The PDK used here is ASAP7 with modified .lib files: the timing, capacitance and power values were changed, while the .lef, .gds and wire RC files are unchanged. All results below are for the modified .lib, and differ from what the original PDK gives.

**config.mk**
```make
export PLATFORM = asap7
export DESIGN_NAME = ctrl_sequencer_flat
export DESIGN_NICKNAME = d
export VERILOG_FILES = /design/src/rtl/ctrl_sequencer_if.sv /design/src/rtl/ctrl_sequencer.sv /design/src/flat_wrapper.sv
export SDC_FILE = /design/constraint.sdc
export NUM_CORES = 1
export LEC_CHECK = 0
export ABC_AREA = 1
export BUFFER_PORTS_ARGS = -buffer_cell BUFx4_ASAP7_75t_R
export CORE_UTILIZATION = 56
export CORNER = TC
export DETAILED_ROUTE_END_ITERATION = 12
export PLACE_DENSITY = 0.86
export SLEW_MARGIN = 10
export SYNTH_ARGS = -nofsm -noshare
export SYNTH_HDL_FRONTEND = slang
export SYNTH_SLANG_ARGS = --single-unit
export TC_NLDM_LIB_FILES = /design/modified/asap7sc7p5t_AO_RVT_TT_nldm_211120.lib /design/modified/asap7sc7p5t_INVBUF_RVT_TT_nldm_220122.lib /design/modified/asap7sc7p5t_OA_RVT_TT_nldm_211120.lib /design/modified/asap7sc7p5t_SIMPLE_RVT_TT_nldm_211120.lib /design/modified/asap7sc7p5t_SEQ_RVT_TT_nldm_220123.lib
```
**constraint.sdc**
```tcl
# times in ps, capacitances in fF
create_clock -name clk -period 180 [get_ports clk]
set_input_delay 36 -clock clk [delete_from_list [all_inputs] [get_ports clk]]
set_output_delay 36 -clock clk [all_outputs]
set_load 5 [all_outputs]
```
**src/rtl/ctrl_sequencer_if.sv**
```systemverilog
// Opcode-in / control-word-out bundle for ctrl_sequencer.
// master: instruction fetch side; slave: the sequencer.
interface ctrl_sequencer_if #(
  parameter int unsigned OPW   = 3,
  parameter int unsigned CNT_W = 8
);
  logic             in_valid;
  logic             in_ready;
  logic [OPW-1:0]   opcode;
  logic             resume;
  logic             ctl_valid;
  logic             bez;
  logic             ja;
  logic             op1;
  logic [1:0]       op2;
  logic             writeReg;
  logic             writex8;
  logic [1:0]       x8Sel;
  logic             mem_busy;
  logic             halted;
  logic             illegal;
  logic [CNT_W-1:0] retired;

  modport master (
    output in_valid, opcode, resume,
    input  in_ready, ctl_valid, bez, ja, op1, op2, writeReg, writex8, x8Sel,
           mem_busy, halted, illegal, retired
  );

  modport slave (
    input  in_valid, opcode, resume,
    output in_ready, ctl_valid, bez, ja, op1, op2, writeReg, writex8, x8Sel,
           mem_busy, halted, illegal, retired
  );
endinterface

```
**src/rtl/ctrl_sequencer.sv**
```systemverilog
// Registered, handshaked opcode sequencer: one control word per accepted opcode,
// lr/sr delayed by MEM_WAIT cycles, with halt/resume, illegal flag and retire count.
module ctrl_sequencer #(
  parameter int unsigned OPW      = 3,
  parameter int unsigned MEM_WAIT = 2,
  parameter int unsigned CNT_W    = 8
) (
  input logic             clk,
  input logic             rst,
  ctrl_sequencer_if.slave bus
);

  typedef enum logic [1:0] {IDLE, ISSUE, WAIT, HALT} state_t;

  typedef struct packed {
    logic       bez;
    logic       ja;
    logic       op1;
    logic [1:0] op2;
    logic       write_reg;
    logic       writex8;
    logic [1:0] x8sel;
  } cw_t;

  state_t           state_q, state_d;
  cw_t              cw_q, cw_d;
  logic [3:0]       wcnt_q, wcnt_d;
  logic             illegal_q, illegal_d;
  logic [CNT_W-1:0] retired_q;
  logic [2:0]       op_lo;
  logic             accept, legal, is_mem, is_hlt;

  function automatic cw_t decode(input logic [2:0] op);
    cw_t w;
    w = '0;
    case (op)
      3'b000: begin w.bez = 1'b1; w.op2 = 2'd1; end
      3'b001: begin w.writex8 = 1'b1; w.x8sel = 2'd1; end
      3'b010: begin w.ja = 1'b1; w.op1 = 1'b1; w.op2 = 2'd1; end
      3'b011: begin w.writex8 = 1'b1; w.x8sel = 2'd1; end
      3'b100: begin w.writex8 = 1'b1; end
      3'b101: begin w.op1 = 1'b1; w.writex8 = 1'b1; w.x8sel = 2'd2; end
      3'b110: begin w.write_reg = 1'b1; end
      default: w = '0;
    endcase
    return w;
  endfunction

  assign op_lo  = bus.opcode[2:0];
  assign legal  = (bus.opcode >> 3) == '0;
  assign is_mem = (op_lo == 3'b100) || (op_lo == 3'b110);
  assign is_hlt = (op_lo == 3'b111);
  assign accept = bus.in_valid & bus.in_ready;

  always_ff @(posedge clk or posedge rst) begin
    if (rst) state_q <= IDLE;
    else     state_q <= state_d;
  end

  // retired counts on entry to ISSUE so the count already includes the live word
  always_ff @(posedge clk or posedge rst) begin
    if (rst) begin
      cw_q      <= '0;
      wcnt_q    <= '0;
      illegal_q <= 1'b0;
      retired_q <= '0;
    end else begin
      cw_q      <= cw_d;
      wcnt_q    <= wcnt_d;
      illegal_q <= illegal_d;
      if (state_d == ISSUE) retired_q <= retired_q + CNT_W'(1);
    end
  end

  always_comb begin
    state_d   = state_q;
    cw_d      = cw_q;
    wcnt_d    = wcnt_q;
    illegal_d = 1'b0;
    case (state_q)
      IDLE, ISSUE: begin
        state_d = IDLE;
        if (accept) begin
          cw_d   = '0;
          wcnt_d = '0;
          if (!legal) begin
            illegal_d = 1'b1;
          end else if (is_hlt) begin
            state_d = HALT;
          end else begin
            cw_d = decode(op_lo);
            if (is_mem && (MEM_WAIT != 0)) begin
              state_d = WAIT;
              wcnt_d  = 4'(MEM_WAIT);
            end else begin
              state_d = ISSUE;
            end
          end
        end
      end
      WAIT: begin
        wcnt_d = wcnt_q - 4'd1;
        if (wcnt_q == 4'd1) state_d = ISSUE;
      end
      HALT: begin
        if (bus.resume) state_d = IDLE;
      end
      default: state_d = IDLE;
    endcase
  end

  always_comb begin
    bus.in_ready  = (state_q == IDLE) || (state_q == ISSUE);
    bus.ctl_valid = (state_q == ISSUE);
    bus.mem_busy  = (state_q == WAIT);
    bus.halted    = (state_q == HALT);
    bus.illegal   = illegal_q;
    bus.retired   = retired_q;
    bus.bez       = 1'b0;
    bus.ja        = 1'b0;
    bus.op1       = 1'b0;
    bus.op2       = '0;
    bus.writeReg  = 1'b0;
    bus.writex8   = 1'b0;
    bus.x8Sel     = '0;
    // select fields stay visible through WAIT; write enables only in ISSUE
    if ((state_q == ISSUE) || (state_q == WAIT)) begin
      bus.bez = cw_q.bez;
      bus.ja  = cw_q.ja;
      bus.op1 = cw_q.op1;
      bus.op2 = cw_q.op2;
    end
    if (state_q == ISSUE) begin
      bus.writeReg = cw_q.write_reg;
      bus.writex8  = cw_q.writex8;
      bus.x8Sel    = cw_q.x8sel;
    end
  end

endmodule

```
**src/flat_wrapper.sv**
```systemverilog
// flat-port wrapper written by rule: the top's interface ports become plain ports
module ctrl_sequencer_flat 
#(
  parameter int unsigned OPW      = 3,
  parameter int unsigned MEM_WAIT = 2,
  parameter int unsigned CNT_W    = 8
)
  (clk, rst, bus_in_valid, bus_opcode, bus_resume, bus_in_ready, bus_ctl_valid, bus_bez, bus_ja, bus_op1, bus_op2, bus_writeReg, bus_writex8, bus_x8Sel, bus_mem_busy, bus_halted, bus_illegal, bus_retired);
  ctrl_sequencer_if #(.OPW(OPW), .CNT_W(CNT_W)) bus_i ();
  input logic clk;
  input logic rst;
  input wire logic [$bits(bus_i.in_valid)-1:0] bus_in_valid;
  input wire logic [$bits(bus_i.opcode)-1:0] bus_opcode;
  input wire logic [$bits(bus_i.resume)-1:0] bus_resume;
  output wire logic [$bits(bus_i.in_ready)-1:0] bus_in_ready;
  output wire logic [$bits(bus_i.ctl_valid)-1:0] bus_ctl_valid;
  output wire logic [$bits(bus_i.bez)-1:0] bus_bez;
  output wire logic [$bits(bus_i.ja)-1:0] bus_ja;
  output wire logic [$bits(bus_i.op1)-1:0] bus_op1;
  output wire logic [$bits(bus_i.op2)-1:0] bus_op2;
  output wire logic [$bits(bus_i.writeReg)-1:0] bus_writeReg;
  output wire logic [$bits(bus_i.writex8)-1:0] bus_writex8;
  output wire logic [$bits(bus_i.x8Sel)-1:0] bus_x8Sel;
  output wire logic [$bits(bus_i.mem_busy)-1:0] bus_mem_busy;
  output wire logic [$bits(bus_i.halted)-1:0] bus_halted;
  output wire logic [$bits(bus_i.illegal)-1:0] bus_illegal;
  output wire logic [$bits(bus_i.retired)-1:0] bus_retired;
  assign bus_i.in_valid = bus_in_valid;
  assign bus_i.opcode = bus_opcode;
  assign bus_i.resume = bus_resume;
  assign bus_in_ready = bus_i.in_ready;
  assign bus_ctl_valid = bus_i.ctl_valid;
  assign bus_bez = bus_i.bez;
  assign bus_ja = bus_i.ja;
  assign bus_op1 = bus_i.op1;
  assign bus_op2 = bus_i.op2;
  assign bus_writeReg = bus_i.writeReg;
  assign bus_writex8 = bus_i.writex8;
  assign bus_x8Sel = bus_i.x8Sel;
  assign bus_mem_busy = bus_i.mem_busy;
  assign bus_halted = bus_i.halted;
  assign bus_illegal = bus_i.illegal;
  assign bus_retired = bus_i.retired;
  ctrl_sequencer #(.OPW(OPW), .MEM_WAIT(MEM_WAIT), .CNT_W(CNT_W)) u_core (.clk(clk), .rst(rst), .bus(bus_i));
endmodule
```
**asap7_excerpts/config.mk**
```make
# From asap7/config.mk (excerpt)
# The design's config.mk overrides what is set with ?=.
export DONT_USE_CELLS          = *x1p*_ASAP7* *xp*_ASAP7*
export DONT_USE_CELLS          += SDF* ICG*
export IO_PLACER_H             ?= M4
export IO_PLACER_V             ?= M5
export PLACE_DENSITY ?= 0.60
export MIN_ROUTING_LAYER       ?= M2
export MIN_CLK_ROUTING_LAYER   ?= M4
export MAX_ROUTING_LAYER       ?= M7
```
**asap7_excerpts/tech.lef**
```lef
# From asap7/lef/asap7_tech_1x_201209.lef (excerpt)
LAYER M1
  TYPE ROUTING ;
  DIRECTION VERTICAL ;
  PITCH 0.036 ;
  WIDTH 0.018 ;
END M1
LAYER M2
  TYPE ROUTING ;
  DIRECTION HORIZONTAL ;
  WIDTH 0.018 ;
  PITCH 0.045 0.036 ;
END M2
LAYER M3
  TYPE ROUTING ;
  DIRECTION VERTICAL ;
  PITCH 0.036 ;
  WIDTH 0.018 ;
END M3
LAYER M4
  TYPE ROUTING ;
  DIRECTION HORIZONTAL ;
  PITCH 0.048 ;
  WIDTH 0.024 ;
END M4
LAYER M5
  TYPE ROUTING ;
  DIRECTION VERTICAL ;
  PITCH 0.048 ;
  WIDTH 0.024 ;
END M5
LAYER M6
  TYPE ROUTING ;
  DIRECTION HORIZONTAL ;
  PITCH 0.064 ;
  WIDTH 0.032 ;
END M6
LAYER M7
  TYPE ROUTING ;
  DIRECTION VERTICAL ;
  PITCH 0.064 ;
  WIDTH 0.032 ;
  TYPE ROUTING ;
  DIRECTION VERTICAL ;
END M7
# From asap7/lef/asap7sc7p5t_28_R_1x_220121a.lef (excerpt)
SITE asap7sc7p5t
  CLASS CORE ;
  SIZE 0.054 BY 0.270 ;
END asap7sc7p5t
```
**asap7_excerpts/setRC.tcl**
```tcl
# From asap7/setRC.tcl (excerpt)
# Resistance in kohm and capacitance in fF, per um of wire. Final timing uses extracted values instead.
set_layer_rc -layer M2 -resistance 4.62311E-02 -capacitance 1.84542E-01
set_layer_rc -layer M3 -resistance 3.63251E-02 -capacitance 1.53955E-01
set_layer_rc -layer M4 -resistance 2.03083E-02 -capacitance 1.89434E-01
set_layer_rc -layer M5 -resistance 1.93005E-02 -capacitance 1.71593E-01
set_layer_rc -layer M6 -resistance 1.18619E-02 -capacitance 1.76146E-01
set_layer_rc -layer M7 -resistance 1.25311E-02 -capacitance 1.47030E-01
set_wire_rc -signal -resistance 3.23151E-02 -capacitance 1.73323E-01
set_wire_rc -clock -resistance 5.13971E-02 -capacitance 1.44549E-01
```
**asap7_excerpts/modified/cells.lib**
```liberty
/* Modified .lib (not the original ASAP7 values) */
/* An excerpt, not the whole library; the values are the modified ones that the flow read. It holds,
   for a selection of cell families, the type with the most instances after synthesis of run 1. Some
   cells of the worst setup path after layout of run 1 are included. Delay tables are given for some
   arcs of that path, cut to the rows and columns near its slews and loads. Further tables are
   examples, with their first few index points only. All files have the units and conditions of the
   first. Other cells, attributes and tables are omitted. */
/* /design/modified/asap7sc7p5t_AO_RVT_TT_nldm_211120.lib (modified) */
library (asap7sc7p5t_AO_RVT_TT_nldm_211120) {
  delay_model : table_lookup;
  capacitive_load_unit (1,ff);
  leakage_power_unit : "1pW";
  time_unit : "1ps";
  voltage_unit : "1V";
  nom_voltage : 0.7;
  lu_table_template (delay_template_7x7_x1) {
    variable_1 : input_net_transition;
    variable_2 : total_output_net_capacitance;
  }
  cell (AOI21x1_ASAP7_75t_R) {
    area : 0.11664;
    leakage_power () {
      value : 140.924;
    }
    pin (Y) {
      direction : output;
      function : "(!A1 * !B) + (!A2 * !B)";
      timing () {
        related_pin : "A1";
        timing_sense : negative_unate;
        timing_type : combinational;
        cell_rise (delay_template_7x7_x1) {
          index_1 ("5, 10");
          index_2 ("0.36, 0.72");
          values ( \
            "6.33247, 7.51672", \
            "7.29906, 8.47208" \
          );
        }
      }
    }
    pin (A1) {
      direction : input;
      capacitance : 1.17927;
      rise_capacitance : 1.16476;
      fall_capacitance : 1.17927;
    }
    pin (A2) {
      direction : input;
      capacitance : 1.02109;
      rise_capacitance : 1.02109;
      fall_capacitance : 1.02021;
    }
    pin (B) {
      direction : input;
      capacitance : 1.20243;
      rise_capacitance : 1.20243;
      fall_capacitance : 1.20034;
    }
  }
}
/* /design/modified/asap7sc7p5t_INVBUF_RVT_TT_nldm_220122.lib (modified) */
library (asap7sc7p5t_INVBUF_RVT_TT_nldm_211120) {
  lu_table_template (delay_template_7x7_x1) {
    variable_1 : input_net_transition;
    variable_2 : total_output_net_capacitance;
  }
  power_lut_template (power_template_7x7_x1) {
    variable_1 : input_transition_time;
    variable_2 : total_output_net_capacitance;
  }
  cell (BUFx3_ASAP7_75t_R) {
    area : 0.08748;
    leakage_power () {
      value : 141.199;
    }
    pin (Y) {
      direction : output;
      function : "A";
    }
    pin (A) {
      direction : input;
      capacitance : 0.667365;
      rise_capacitance : 0.667365;
      fall_capacitance : 0.66734;
    }
  }
  cell (BUFx6f_ASAP7_75t_R) {
    area : 0.1458;
    pin (Y) {
      direction : output;
      function : "A";
      timing () {
        related_pin : "A";
        timing_sense : positive_unate;
        timing_type : combinational;
        cell_rise (delay_template_7x7_x1) {
          index_1 ("5, 10, 20, 40, 80");
          index_2 ("2.88, 5.76");
          values ( \
            "15.4233, 17.9659", \
            "17.2409, 19.7782", \
            "20.7118, 23.2388", \
            "25.9458, 28.5502", \
            "33.0827, 35.8093" \
          );
        }
      }
    }
    pin (A) {
      direction : input;
      capacitance : 1.27504;
      rise_capacitance : 1.27379;
      fall_capacitance : 1.27504;
    }
  }
  cell (INVx1_ASAP7_75t_R) {
    area : 0.04374;
    leakage_power () {
      value : 40.927;
    }
    pin (Y) {
      direction : output;
      function : "!A";
      timing () {
        related_pin : "A";
        timing_sense : negative_unate;
        timing_type : combinational;
        cell_rise (delay_template_7x7_x1) {
          index_1 ("5, 10, 20");
          index_2 ("0.72, 1.44, 2.88");
          values ( \
            "4.07522, 5.80634, 9.18954", \
            "5.13262, 6.85338, 10.2146", \
            "6.83999, 9.00847, 12.4871" \
          );
        }
      }
      internal_power () {
        related_pin : "A";
        rise_power (power_template_7x7_x1) {
          index_1 ("5, 10, 20");
          index_2 ("0.72, 1.44");
          values ( \
            "0.222484, 0.228305", \
            "0.212714, 0.218206", \
            "0.209288, 0.212759" \
          );
        }
      }
    }
    pin (A) {
      direction : input;
      capacitance : 0.787309;
      rise_capacitance : 0.787309;
      fall_capacitance : 0.786952;
    }
  }
}
/* /design/modified/asap7sc7p5t_OA_RVT_TT_nldm_211120.lib (modified) */
library (asap7sc7p5t_OA_RVT_TT_nldm_211120) {
  lu_table_template (delay_template_7x7_x1) {
    variable_1 : input_net_transition;
    variable_2 : total_output_net_capacitance;
  }
  cell (OAI21x1_ASAP7_75t_R) {
    area : 0.11664;
    leakage_power () {
      value : 84.051;
    }
    pin (Y) {
      direction : output;
      function : "(!A1 * !A2) + (!B)";
      timing () {
        related_pin : "A1";
        timing_sense : negative_unate;
        timing_type : combinational;
        cell_rise (delay_template_7x7_x1) {
          index_1 ("5, 10");
          index_2 ("0.72, 1.44, 2.88");
          values ( \
            "7.33544, 9.35879, 13.3744", \
            "8.41251, 10.4562, 14.4971" \
          );
        }
      }
    }
    pin (A1) {
      direction : input;
      capacitance : 1.55736;
      rise_capacitance : 1.55736;
      fall_capacitance : 1.53587;
    }
    pin (A2) {
      direction : input;
      capacitance : 1.3335;
      rise_capacitance : 1.3335;
      fall_capacitance : 1.33339;
    }
    pin (B) {
      direction : input;
      capacitance : 1.75097;
      rise_capacitance : 1.74797;
      fall_capacitance : 1.75097;
    }
  }
}
/* /design/modified/asap7sc7p5t_SIMPLE_RVT_TT_nldm_211120.lib (modified) */
library (asap7sc7p5t_SIMPLE_RVT_TT_nldm_211120) {
  lu_table_template (delay_template_7x7_x1) {
    variable_1 : input_net_transition;
    variable_2 : total_output_net_capacitance;
  }
  power_lut_template (power_template_7x7_x1) {
    variable_1 : input_transition_time;
    variable_2 : total_output_net_capacitance;
  }
  cell (AND3x1_ASAP7_75t_R) {
    area : 0.08748;
    leakage_power () {
      value : 74.5624;
    }
    pin (Y) {
      direction : output;
      function : "(A * B * C)";
      timing () {
        related_pin : "B";
        timing_sense : positive_unate;
        timing_type : combinational;
        cell_rise (delay_template_7x7_x1) {
          index_1 ("10, 20");
          index_2 ("1.44, 2.88");
          values ( \
            "19.4874, 24.0043", \
            "21.0557, 25.5662" \
          );
        }
      }
    }
    pin (A) {
      direction : input;
      capacitance : 0.713604;
      rise_capacitance : 0.712813;
      fall_capacitance : 0.713604;
    }
    pin (B) {
      direction : input;
      capacitance : 0.669148;
      rise_capacitance : 0.669148;
      fall_capacitance : 0.654732;
    }
    pin (C) {
      direction : input;
      capacitance : 0.668271;
      rise_capacitance : 0.668271;
      fall_capacitance : 0.652525;
    }
  }
  cell (NAND2x2_ASAP7_75t_R) {
    area : 0.1458;
    leakage_power () {
      value : 93.0602;
    }
    pin (Y) {
      direction : output;
      function : "(!A) + (!B)";
      timing () {
        related_pin : "A";
        timing_sense : negative_unate;
        timing_type : combinational;
        cell_rise (delay_template_7x7_x1) {
          index_1 ("5, 10");
          index_2 ("1.44, 2.88");
          values ( \
            "7.42176, 9.60775", \
            "8.64108, 10.7973" \
          );
        }
      }
    }
    pin (A) {
      direction : input;
      capacitance : 2.49866;
      rise_capacitance : 2.49866;
      fall_capacitance : 2.4018;
    }
    pin (B) {
      direction : input;
      capacitance : 2.65138;
      rise_capacitance : 2.64958;
      fall_capacitance : 2.65138;
    }
  }
  cell (NOR2x1_ASAP7_75t_R) {
    area : 0.08748;
    leakage_power () {
      value : 88.6278;
    }
    pin (Y) {
      direction : output;
      function : "(!A * !B)";
      timing () {
        related_pin : "A";
        timing_sense : negative_unate;
        timing_type : combinational;
        cell_rise (delay_template_7x7_x1) {
          index_1 ("5, 10");
          index_2 ("0.72, 1.44, 2.88");
          values ( \
            "5.98252, 7.79102, 11.3538", \
            "6.95173, 8.77451, 12.3558" \
          );
        }
      }
      internal_power () {
        related_pin : "B";
        rise_power (power_template_7x7_x1) {
          index_1 ("5, 10, 20");
          index_2 ("0.72, 1.44, 2.88");
          values ( \
            "0.348964, 0.355803, 0.360717", \
            "0.3379, 0.348424, 0.351343", \
            "0.330304, 0.335911, 0.342142" \
          );
        }
      }
    }
    pin (A) {
      direction : input;
      capacitance : 1.06144;
      rise_capacitance : 1.02157;
      fall_capacitance : 1.06144;
    }
    pin (B) {
      direction : input;
      capacitance : 1.07821;
      rise_capacitance : 1.07821;
      fall_capacitance : 1.07559;
    }
  }
  cell (OR3x1_ASAP7_75t_R) {
    area : 0.08748;
    leakage_power () {
      value : 81.0049;
    }
    pin (Y) {
      direction : output;
      function : "(A) + (B) + (C)";
      timing () {
        related_pin : "A";
        timing_sense : positive_unate;
        timing_type : combinational;
        cell_rise (delay_template_7x7_x1) {
          index_1 ("5, 10");
          index_2 ("0.72, 1.44, 2.88");
          values ( \
            "13.1717, 16.2013, 21.9589", \
            "14.8306, 17.8546, 23.6212" \
          );
        }
      }
    }
    pin (A) {
      direction : input;
      capacitance : 0.697981;
      rise_capacitance : 0.697981;
      fall_capacitance : 0.695506;
    }
    pin (B) {
      direction : input;
      capacitance : 0.652613;
      rise_capacitance : 0.639257;
      fall_capacitance : 0.652613;
    }
    pin (C) {
      direction : input;
      capacitance : 0.652951;
      rise_capacitance : 0.638348;
      fall_capacitance : 0.652951;
    }
  }
  cell (TIEHIx1_ASAP7_75t_R) {
    area : 0.04374;
    leakage_power () {
      value : 0.447185;
    }
    pin (H) {
      direction : output;
      function : "1";
    }
  }
  cell (XOR2x2_ASAP7_75t_R) {
    area : 0.16038;
    leakage_power () {
      value : 172.292;
    }
    pin (Y) {
      direction : output;
      function : "(A * !B) + (!A * B)";
      timing () {
        related_pin : "A";
        timing_sense : positive_unate;
        timing_type : combinational;
        when : "!B";
        cell_rise (delay_template_7x7_x1) {
          index_1 ("5, 10");
          index_2 ("1.44, 2.88, 5.76");
          values ( \
            "23.0693, 26.9818, 33.6871", \
            "24.2774, 28.1872, 34.8924" \
          );
        }
      }
    }
    pin (A) {
      direction : input;
      capacitance : 0.930045;
      rise_capacitance : 0.847538;
      fall_capacitance : 0.930045;
    }
    pin (B) {
      direction : input;
      capacitance : 0.981751;
      rise_capacitance : 0.981751;
      fall_capacitance : 0.97398;
    }
  }
}
/* /design/modified/asap7sc7p5t_SEQ_RVT_TT_nldm_220123.lib (modified) */
library (asap7sc7p5t_SEQ_RVT_TT_nldm_220123) {
  lu_table_template (delay_template_7x7) {
    variable_1 : input_net_transition;
    variable_2 : total_output_net_capacitance;
  }
  power_lut_template (passive_power_template_7x1) {
    variable_1 : input_transition_time;
  }
  cell (DFFASRHQNx1_ASAP7_75t_R) {
    area : 0.37908;
    leakage_power () {
      value : 167.362;
    }
    pin (QN) {
      direction : output;
      function : "IQN";
      timing () {
        related_pin : "CLK";
        timing_sense : non_unate;
        timing_type : rising_edge;
        cell_rise (delay_template_7x7) {
          index_1 ("20, 40, 80");
          index_2 ("5.76, 11.52, 23.04");
          values ( \
            "45.4664, 58.5878, 83.3452", \
            "48.4786, 61.587, 86.4292", \
            "52.7458, 65.8638, 90.6898" \
          );
        }
      }
    }
    pin (CLK) {
      direction : input;
      capacitance : 0.449012;
      rise_capacitance : 0.449012;
      fall_capacitance : 0.447263;
      internal_power () {
        when : "(!D * !RESETN * !SETN * !QN)";
        rise_power (passive_power_template_7x1) {
          index_1 ("5, 10, 20");
          values ( \
            "0.459264, 0.454266, 0.445872" \
          );
        }
      }
    }
    pin (D) {
      direction : input;
      capacitance : 0.544829;
      rise_capacitance : 0.544829;
      fall_capacitance : 0.541992;
    }
    pin (RESETN) {
      direction : input;
      capacitance : 0.717596;
      rise_capacitance : 0.717596;
      fall_capacitance : 0.715204;
    }
    pin (SETN) {
      direction : input;
      capacitance : 1.04707;
      rise_capacitance : 1.04492;
      fall_capacitance : 1.04707;
    }
    ff (IQN,IQNN) {
      clear : "!SETN";
      clocked_on : "CLK";
      next_state : "!D";
      preset : "!RESETN";
    }
  }
}
```
# results with the modified .lib
# == The excerpt's cells in the synthesized netlist of run 1 ==
# synth_cells_by_type
cell,count,total_area_um2
NOR2x1,39,3.412
INVx1,32,1.400
DFFASRHQNx1,22,8.340
AND3x1,10,0.875
OAI21x1,7,0.816
AOI21x1,6,0.700
NAND2x2,4,0.583
XOR2x2,3,0.481
BUFx3,3,0.262
BUFx6f,1,0.146
OR3x1,1,0.087
TIEHIx1,1,0.044
types not in the excerpt (16),41,4.564
all cells,170,21.710

# == Cell delays on the worst setup path of the routed design of run 1 ==
# With extracted wires. A load is pins plus wire; the timer also models wire resistance, so a delay can differ from the table's value at that load.
# layout_path_start
kind,reg-to-output
launch_clock_arrival_ps,48.7
# layout_path_arcs
cell,pins,edge_in_out,input_wire_delay_ps,in_slew_ps,fanout,output_load_fF,arc_delay_ps,out_arrival_ps
DFFASRHQNx1,CLK->QN,rise->rise,0.0,35.6,6,7.67,51.6,100.4
BUFx6f,A->Y,rise->rise,1.0,44.8,4,3.48,27.3,128.7
AND3x1,B->Y,rise->rise,0.2,11.2,1,1.54,19.9,148.8
BUFx6f,A->Y,rise->rise,0.2,14.0,1,5.18,20.4,169.4
# layout_capture
arrival_time_ps,170.0
t_required_ps,144.0
slack_ps,-26.0

# results with the modified .lib
==> metrics, run 1 <==
outcome=complete, but fails checks; failing checks=setup timing; R2R Setup Slk=-13 ps; drt initial violations=23; Max FO, Critical Path=6; setup violators final=18; Crit. End Element=primary output; hold crit path type=input pin to flip-flop; Die Ht=8.226 um; core area=36.57 um2; sequential-to-total area share from yosys stat=38.42%; Worst R2R Path Depth=7; sum of negative setup slack=-246.1 ps; Final min period=206.0 ps; most common cell after layout, fill and taps aside=NOR2x1; Cell Area, Synth=21.71 um2; global-route wire length before repair=638 um; worst skew pair latency=49 ps; Syn Area/Cell=0.1277 um2; Pwr Density=46050 mW/mm2; Post-DP Area=26.42 um2; Unique masters post-synth=28; Post-Place Worst Slack=6.451 ps; share of layout cells above drive strength 1=31.74%; worst hold path endpoint=u_core.cw_q[8]$_DFFE_PP0P_; layout net count=239; cell count after synthesis=170; M3 wire length=210 um; sequential power share=31.7%; vias in the first global route=1511; fin cells=274; WP data arrival=170 ps; Worst Path Required=144 ps; vias=1492; GPL Wtd Cong=0.5015; drt pass-1 iters=2; cell area after layout=28.33 um2; grt total ovfl=0; cell accounting for the most synthesized area=DFFASRHQNx1; Ys Warns=1; Final ANT Viol Nets=0; FF-to-FF End=u_core.wcnt_q[2]$_DFFE_PP0P_; Sw Ratio=38.67%; clk root buf=BUFx2; Yosys top cell area share=38.42%; CTS Sinks=22; GRT M2 Usage=14.38%; WL per Instance=1.398 um; GR Util M4=2.518%; H-tree depth=1; DRC viols=0; Fin. Hold Viols=0; final core utilization=77.47%; Die Area=67.67 um2; IO Pins=29; skew final=4.127 ps; largest net degree at the start of global routing=23; Synth async-reset ratio=100.0%; Combinational Power Share=63.0%; Post-synth top flop=DFFASRHQNx1; R2R Path Start=u_core.state_q[1]$_DFF_PP0_; Slew headroom=66.27%; most frequent cells in the layout=38 x NOR2x1, 30 x INVx1, 22 x DFFASRHQNx1, 22 x TIEHIx1; Static Leak=0.01628 uW; leading post-synthesis cells by cell area=DFFASRHQNx1 38%, NOR2x1 16%, INVx1 6.4%; hold path depth=3; Initial Utilization=59.37%; Hold-fix buffers, CTS=0; Max clock buf depth=2; final worst slack=-26.02 ps; post-DP HPWL=307.9 um; Top Usage Layer GRT=M3; n_diodes=0; #FFs+latches synth=22; Cell Int Power=800.1 uW; VDD IR max=13260 uV; NetSw=504.4 uW; Max-Cap Viols=0; Worst-Margin Slew=107.9 ps; CTS buffer count=3; Hold Path Origin=bus_opcode[1]; gr usage total=7.405%; RSZ-0062 raised after global routing=yes; M4 WL=33 um; Reg clk slew, reported paths=36 ps; fin crit share=114.5%; Area Growth Syn to Fin=30.49%; Site Rows=22; Setup CP Type=flip-flop to primary output; WL M2=132 um; vias per inst=5.445; f_max=4854 MHz; M3 GRT Util=16.86%; PortBufs=26; Final Max Slew Viols=0; drt total wl=383 um; TritonCTS clock tree=built; Critical Path Source Type=flip-flop; Clock Power Share=5.3%; Inst Count DP=260; DIE WIDTH=8.226 um
==> worst max-delay path: stages, from the launching register on <==
cell         delay [ps]
DFFASRHQNx1          52
BUFx6f               27
AND3x1               20
BUFx6f               20
==> cells by family (layout without fill, tap and decap cells) <==
| group | after synthesis | in the layout | share of synthesized area, % |
|---|---|---|---|
| XOR/XNOR | 4 | 4 | 2.955 |
| AND/OR/NAND/NOR | 72 | 72 | 33.78 |
| other | 2 | 24 | 0.4030 |
| flip-flops | 22 | 22 | 38.42 |
| buffers and inverters | 44 | 82 | 10.81 |
| AO/OA/AOI/OAI | 26 | 26 | 13.63 |
==> power by group through the flow <==
| stage | Clock, uW | Sequential [uW] | Combinational (uW) |
|---|---|---|---|
| final | 69.0 | 413 | 822 |
| after global routing | 73.0 | 416 | 847 |
| after CTS | 70.0 | 418 | 782 |
| after detailed placement | 0 | 433 | 699 |
| after global placement | 0 | 431 | 691 |
| after floorplan | 0 | 409 | 578 |
==> flip-flops by register name (all words and copies together) (netlist names) <==
| register | count |
|---|---|
| u_core.state_q | 2 |
| u_core.bus.retired | 8 |
| u_core.wcnt_q | 4 |
| u_core.cw_q | 8 |
==> metrics by stage <==
step | power (uW) | hold slack (ps)
final | 1305 | 16.58
after global routing | 1337 | 14.78
after CTS | 1269 | 15.95
after detailed placement | 1132 | 40.41
after global placement | 1122 | 40.15
after floorplan | 987.4 | 38.79
==> metal layers <==
layer,vias up,part of all wire [%]
M1,612,-
M2,804,34
M3,64,55
M4,12,8.6
M5,0,1.8
M6,0,0
M7,-,0
==> cells in the mapped netlist (all sizes together), types with 2 or more instances <==
cell type	instances
OA22	2
NAND2	8
INV	38
BUF	6
AO221	2
XOR2	3
OAI21	7
AOI21	6
NOR3	5
NAND3	2
DFFASRHQN	22
OA21	2
AO21	6
NOR2	44
AND2	2
AND3	10
==> how the worst max path moves through the flow <==
stage / startpoint / endpoint / slack, ps / depth (start not counted)
2_1_floorplan: u_core.state_q[1]$_DFF_PP0_ / u_core.bus.retired[1]$_DFFE_PP0P_ / -2 / 10
3_3_place_gp: bus_opcode[2] / u_core.bus.retired[2]$_DFFE_PP0P_ / 9 / 10
3_5_place_dp: bus_opcode[2] / u_core.bus.retired[2]$_DFFE_PP0P_ / 6 / 10
4_1_cts: u_core.state_q[1]$_DFF_PP0_ / bus_writex8 / -26 / 3
5_1_grt: u_core.state_q[1]$_DFF_PP0_ / bus_writex8 / -31 / 3
6_report: u_core.state_q[1]$_DFF_PP0_ / bus_writex8 / -26 / 3
==> layout make-up <==
type                    count  area [um2]
fillers                   170       8.238
well taps                  44       1.283
clock buffers               3      0.2187
multi-input cells         102       11.05
flip-flops and latches     22       8.340
repair buffers             41       4.564
tie cells                  24       1.050
inverters                  38       1.823
==> what timing repair did <==
action	in CTS	in global routing
setup endpoints to repair	14	24
setup buffers	5	6
gates resized for setup	27	2
pin swaps	3	3
(Power assumes the default switching activity.)
==> run 2, diff against run 1 <==
==> constraint.sdc (replaced) <==
# times in ps, capacitances in fF
create_clock -name clk -period 180 [get_ports clk]
set_input_delay 18 -clock clk [delete_from_list [all_inputs] [get_ports clk]]
set_output_delay 18 -clock clk [all_outputs]
set_load 5 [all_outputs]
# results with the modified .lib
==> metrics, run 2 (synthesis gave the netlist of run 1 again) <==
n_diodes=0 (unchanged); f_max=5341 MHz (+10%); vias per inst=5.531 (+1.6%); vias in the first global route=1406 (-6.9%); Pwr Density=46490 mW/mm2 (+0.94%); Post-DP Area=26.24 um2 (-0.66%); post-DP HPWL=295.8 um (-3.9%); worst skew pair latency=51 ps (about the same); CTS buffer count=3 (unchanged); outcome=complete, but fails checks; hold crit path type=input pin to flip-flop; drt initial violations=53 (+130%); Die Area=67.67 um2 (unchanged); Hold Slack=4.728 ps (-11.85 ps); CP startpoint=u_core.state_q[1]$_DFF_PP0_; VDD IR max=15080 uV (+14%); drt total wl=390 um (+1.8%); grt total ovfl=0 (unchanged); Max FO, Critical Path=6 (unchanged); Final ANT Viol Nets=0 (unchanged); Worst-Margin Slew=112.2 ps (+4.285 ps); Site Rows=22 (unchanged); PortBufs=26 (unchanged); final core utilization=77.43% (about the same); CTS Sinks=22 (unchanged); most frequent cell on the critical path=BUFx6f; clk root buf=BUFx2; largest net degree at the start of global routing=23 (unchanged); IO Pins=29 (unchanged); skew final=4.283 ps (+0.1560 ps); global-route wire length before repair=623 um (-2.4%); highest cell delay on the worst timing path=50 ps (-2 ps); Fin. Hold Viols=0 (unchanged); Area Growth Syn to Fin=30.42% (about the same); WL per Instance=1.439 um (+3.0%); share of layout cells above drive strength 1=31.28% (-0.46 points); R2R Setup Slk=-3 ps (+10 ps); most frequent cells in the layout=38 x NOR2x1, 30 x INVx1, 22 x DFFASRHQNx1, 22 x TIEHIx1, 17 x BUFx4; Static Leak=0.01613 uW (-0.93%); Slew headroom=64.93% (-1.3 points); Setup CP Type=flip-flop to primary output; Crit. End Element=primary output; FF-to-FF End=u_core.bus.retired[1]$_DFFE_PP0P_; drt pass-1 iters=2 (unchanged); H-tree depth=1 (unchanged); DRC viols=0 (unchanged); cell area after layout=28.31 um2 (about the same); gr usage total=7.089% (-0.32 points); R2R Path Start=u_core.state_q[1]$_DFF_PP0_; RSZ-0062 raised after global routing=yes; CP max-delay cell=DFFASRHQNx1; Final Max Slew Viols=0 (unchanged); WP data arrival=169 ps (about the same); Critical Path Source Type=flip-flop; final worst slack=-7.241 ps (+18.78 ps); Initial Utilization=59.37% (unchanged); fin crit share=104.0% (-10 points); DIE WIDTH=8.226 um (unchanged); Max clock buf depth=2 (unchanged); core area=36.57 um2 (unchanged); most common cell after layout, fill and taps aside=NOR2x1; TritonCTS clock tree=built; Final min period=187.2 ps (-18.78 ps); Worst R2R Path Depth=10 (+3); Critical Path End=bus_writeReg; vias=1499 (+0.47%); setup violators final=8 (-10); failing checks=setup timing; Reg clk slew, reported paths=39 ps (+4 ps); layout net count=235 (-1.7%); crit-path cells=BUFx6f, AND3x1, BUFx6f; Die Ht=8.226 um (unchanged); Worst Path Required=162 ps (+18 ps); Max-Cap Viols=0 (unchanged); GPL Wtd Cong=0.5016 (about the same)
run 2: changes by cell type in the layout (fill, tap and decap cells not counted), sizes merged:
cell  change
BUF       -3
run 2: through the flow:
stage / setup WS, ps / cells / power [uW] / setup TNS (ps)
floorplan: -1.619 / 192 / 987.4 / -8.928
global placement: 18.94 / 258 / 1115 / 0
detailed placement: 16.35 / 258 / 1124 / 0
CTS: -5.225 / 266 / 1268 / -32.72
global route: -12.38 / 271 / 1349 / -117.6
finish: -7.241 / 271 / 1316 / -34.44
run 2: metal layers:
metal | vias up | track usage (%) | wire length [um]
M1 | 605 | - | -
M2 | 808 | 15.40 | 143
M3 | 76 | 15.30 | 207
M4 | 10 | 2.211 | 33
M5 | 0 | 1.482 | 5
M6 | 0 | 0 | 0
M7 | - | 0 | 0
run 2: worst max-delay path, delay by kind of cell, from the launching register on:
family | cells | cell delay [ps]
AND/OR/NAND/NOR | 1 | 20
flip-flops | 1 | 50
buffers and inverters | 2 | 48
run 2: report_power, final:
part | internal (uW) | leakage [uW] | switching, uW | total, uW
clock network | 58.8 | 0.000306 | 43.5 | 102
registers | 347 | 0.00205 | 75.7 | 422
logic | 407 | 0.0138 | 385 | 791
run 2: repair_timing:
| item | 4_1_cts | 5_1_grt |
|---|---|---|
| pin swaps | 3 | 8 |
| setup buffers | 3 | 5 |
| hold buffers | 1 | 0 |
| gates resized for setup | 19 | 8 |
| hold endpoints to repair | 1 | 0 |
| setup endpoints to repair | 12 | 18 |
run 2: area by class of cell:
type                    instances  area, um2
clock buffers                   4     0.3937
fillers                       194      8.252
inverters                      38      1.823
multi-input cells             102      11.11
flip-flops and latches         22      8.340
well taps                      44      1.283
tie cells                      24      1.050
repair buffers                 37      4.316
run 2: worst min-delay path by stage:
stage | start | end | slack (ps) | cells after the start
CTS | bus_opcode[0] | u_core.cw_q[1]$_DFFE_PP0P_ | 4 | 2
detailed placement | u_core.cw_q[1]$_DFFE_PP0P_ | u_core.cw_q[1]$_DFFE_PP0P_ | 41 | 2
global route | bus_opcode[0] | u_core.cw_q[1]$_DFFE_PP0P_ | 3 | 2
global placement | u_core.cw_q[1]$_DFFE_PP0P_ | u_core.cw_q[1]$_DFFE_PP0P_ | 40 | 2
floorplan | bus_opcode[1] | u_core.cw_q[8]$_DFFE_PP0P_ | 26 | 2
finish | bus_opcode[0] | u_core.cw_q[1]$_DFFE_PP0P_ | 5 | 2
==> run 3, diff against run 2 <==
- CORE_ASPECT_RATIO: default -> 2
# results with the modified .lib
==> metrics, run 3 (synthesis gave the netlist of run 1 again) <==
outcome=complete, but fails checks; failing checks=setup timing; Post-DP Area=26.91 um2 (+2.6%); most common cell after layout, fill and taps aside=NOR2x1; CP max-delay cell=DFFASRHQNx1; RSZ-0062 raised after global routing=yes; H-tree depth=1 (unchanged); IO Pins=29 (unchanged); final worst slack=-3.244 ps (+3.997 ps); Die Ht=10.80 um (+31%); area of the multi-input gates=11.05 um2 (-0.53%); hold path depth=2 (unchanged); f_max=5457 MHz (+2.2%); Final Max Slew Viols=0 (unchanged); Pwr Total=1296 uW (-1.5%); highest cell delay on the worst timing path=47 ps (-2 ps); share of layout cells above drive strength 1=30.36% (-0.92 points); Worst-Margin Slew=111.1 ps (-1.119 ps); Crit. End Element=primary output; CP startpoint=u_core.state_q[1]$_DFF_PP0_; vias per inst=5.115 (-7.5%); most frequent cells in the layout=38 x NOR2x1, 30 x INVx1, 22 x DFFASRHQNx1, 22 x TIEHIx1, 17 x BUFx4; hold crit path type=input pin to flip-flop; vias=1473 (-1.7%); PortBufs=26 (unchanged); Reg clk slew, reported paths=38 ps (about the same); WL per Instance=1.264 um (-12%); grt total ovfl=0 (unchanged); Static Leak=0.01575 uW (-2.3%); Worst R2R Path Depth=10 (unchanged); drt total wl=364 um (-6.7%); Hold Path Origin=bus_opcode[0]; R2R Path Start=u_core.state_q[1]$_DFF_PP0_; layout net count=232 (-1.3%); Initial Utilization=57.45% (-1.9 points); Setup CP Type=flip-flop to primary output; WP data arrival=165 ps (-4 ps); Critical Path Source Type=flip-flop; worst skew pair latency=50 ps (about the same); CP delay by family, top=flip-flops; GPL Wtd Cong=0.5546 (+11%); global-route wire length before repair=624 um (+0.16%); Pwr Density=45410 mW/mm2 (-2.3%); register area=8.340 um2 (unchanged); Fin. Hold Viols=0 (unchanged); CP Depth=3 (unchanged); n_diodes=0 (unchanged); Site Rows=32 (+45%); Slew headroom=65.28% (+0.35 points); CTS Sinks=22 (unchanged); clk root buf=BUFx2; drt pass-1 iters=2 (unchanged); CTS buffer count=3 (unchanged); Area Growth Syn to Fin=31.50%; DRC viols=0 (unchanged); most frequent cell on the critical path=BUFx6f; crit-path cells=BUFx6f, AND3x1, BUFx6f; Worst Path Required=162 ps (about the same); VDD IR max=17340 uV (+15%); TritonCTS clock tree=built; drt initial violations=18 (-66%); fin crit share=101.8% (-2.2 points); skew final=4.208 ps (-0.07580 ps); gr usage total=6.969% (-0.12 points); Crit path buffers/inverters=2 (unchanged); vias in the first global route=1449 (+3.1%); post-DP HPWL=295.2 um (-0.20%); cell area after layout=28.55 um2 (+0.82%); Max clock buf depth=2 (unchanged); Final ANT Viol Nets=0 (unchanged); Max-Cap Viols=0 (unchanged); DIE WIDTH=6.402 um (-22%); Final min period=183.2 ps (-3.997 ps); Die Area=69.17 um2 (+2.2%); largest net degree at the start of global routing=23 (unchanged); Max FO, Critical Path=4 (-2); fill cell count=199 (+2.6%); core area=37.79 um2 (+3.3%); setup violators final=5 (-3)
-- run 3: cell count changes in the layout (fill, tap and decap cells not counted) --
cell    previous run  this run
BUFx3              4         1
BUFx4f             1         2
AND2x4             1         0
BUFx6f            14        13
AND2x2             1         2
-- run 3: timing repair --
action | 4_1_cts | 5_1_grt
hold buffers | 1 | 0
pin swaps | 4 | 6
hold endpoints to repair | 1 | 0
setup buffers | 2 | 2
setup endpoints to repair | 10 | 17
gates resized for setup | 23 | 5
-- run 3: path summary, 6_finish.rpt --
check                      slack, ps                                end
max                               -3                       bus_x8Sel[1]
min                                5         u_core.cw_q[1]$_DFFE_PP0P_
max reg2reg                     -0.9  u_core.bus.retired[1]$_DFFE_PP0P_
min reg2reg                       39         u_core.cw_q[1]$_DFFE_PP0P_
max in group asynchronous        147       u_core.wcnt_q[3]$_DFFE_PP0P_
min in group asynchronous          9  u_core.bus.retired[3]$_DFFE_PP0P_
-- run 3: worst register-to-register path: cells and delay by family, from the launching register on --
kind | cells | stage delay [ps]
flip-flops | 1 | 48
AND/OR/NAND/NOR | 7 | 84
buffers and inverters | 3 | 38
-- run 3: metrics by stage --
| step | hold WS, ps | setup TNS [ps] | utilization, % | worst slack [ps] | instances |
|---|---|---|---|---|---|
| floorplan | 26.10 | -8.928 | - | -1.619 | 192 |
| global placement | 40.46 | 0 | 71.22 | 17.37 | 279 |
| detailed placement | 39.81 | 0 | 71.22 | 15.63 | 279 |
| CTS | 3.457 | -10.01 | 74.50 | -3.817 | 286 |
| global route | 2.511 | -76.30 | 75.54 | -9.281 | 288 |
| finish | 5.447 | -6.231 | 75.54 | -3.244 | 288 |
-- run 3: layer usage --
layer  wire length [um]  track usage (%)  vias up
M1                    -                -      599
M2                  122            13.07      806
M3                  205            15.92       56
M4                   23            1.626       12
M5                   12            2.963        0
M6                    0                0        0
M7                    0                0        -
-- run 3: cell type report --
class / instances / share of cell area (%)
Tap cell: 64 / 6.537
Inverter: 38 / 6.384
Clock buffer: 4 / 1.379
Tie cell: 24 / 3.677
Multi-Input combinational cell: 102 / 38.71
Sequential cell: 22 / 29.21
Timing Repair Buffer: 34 / 14.10
-- run 3: where the power goes --
group	switching [uW]	internal [uW]
logic	382	394
registers	72.9	347
clock network	42.2	58.8
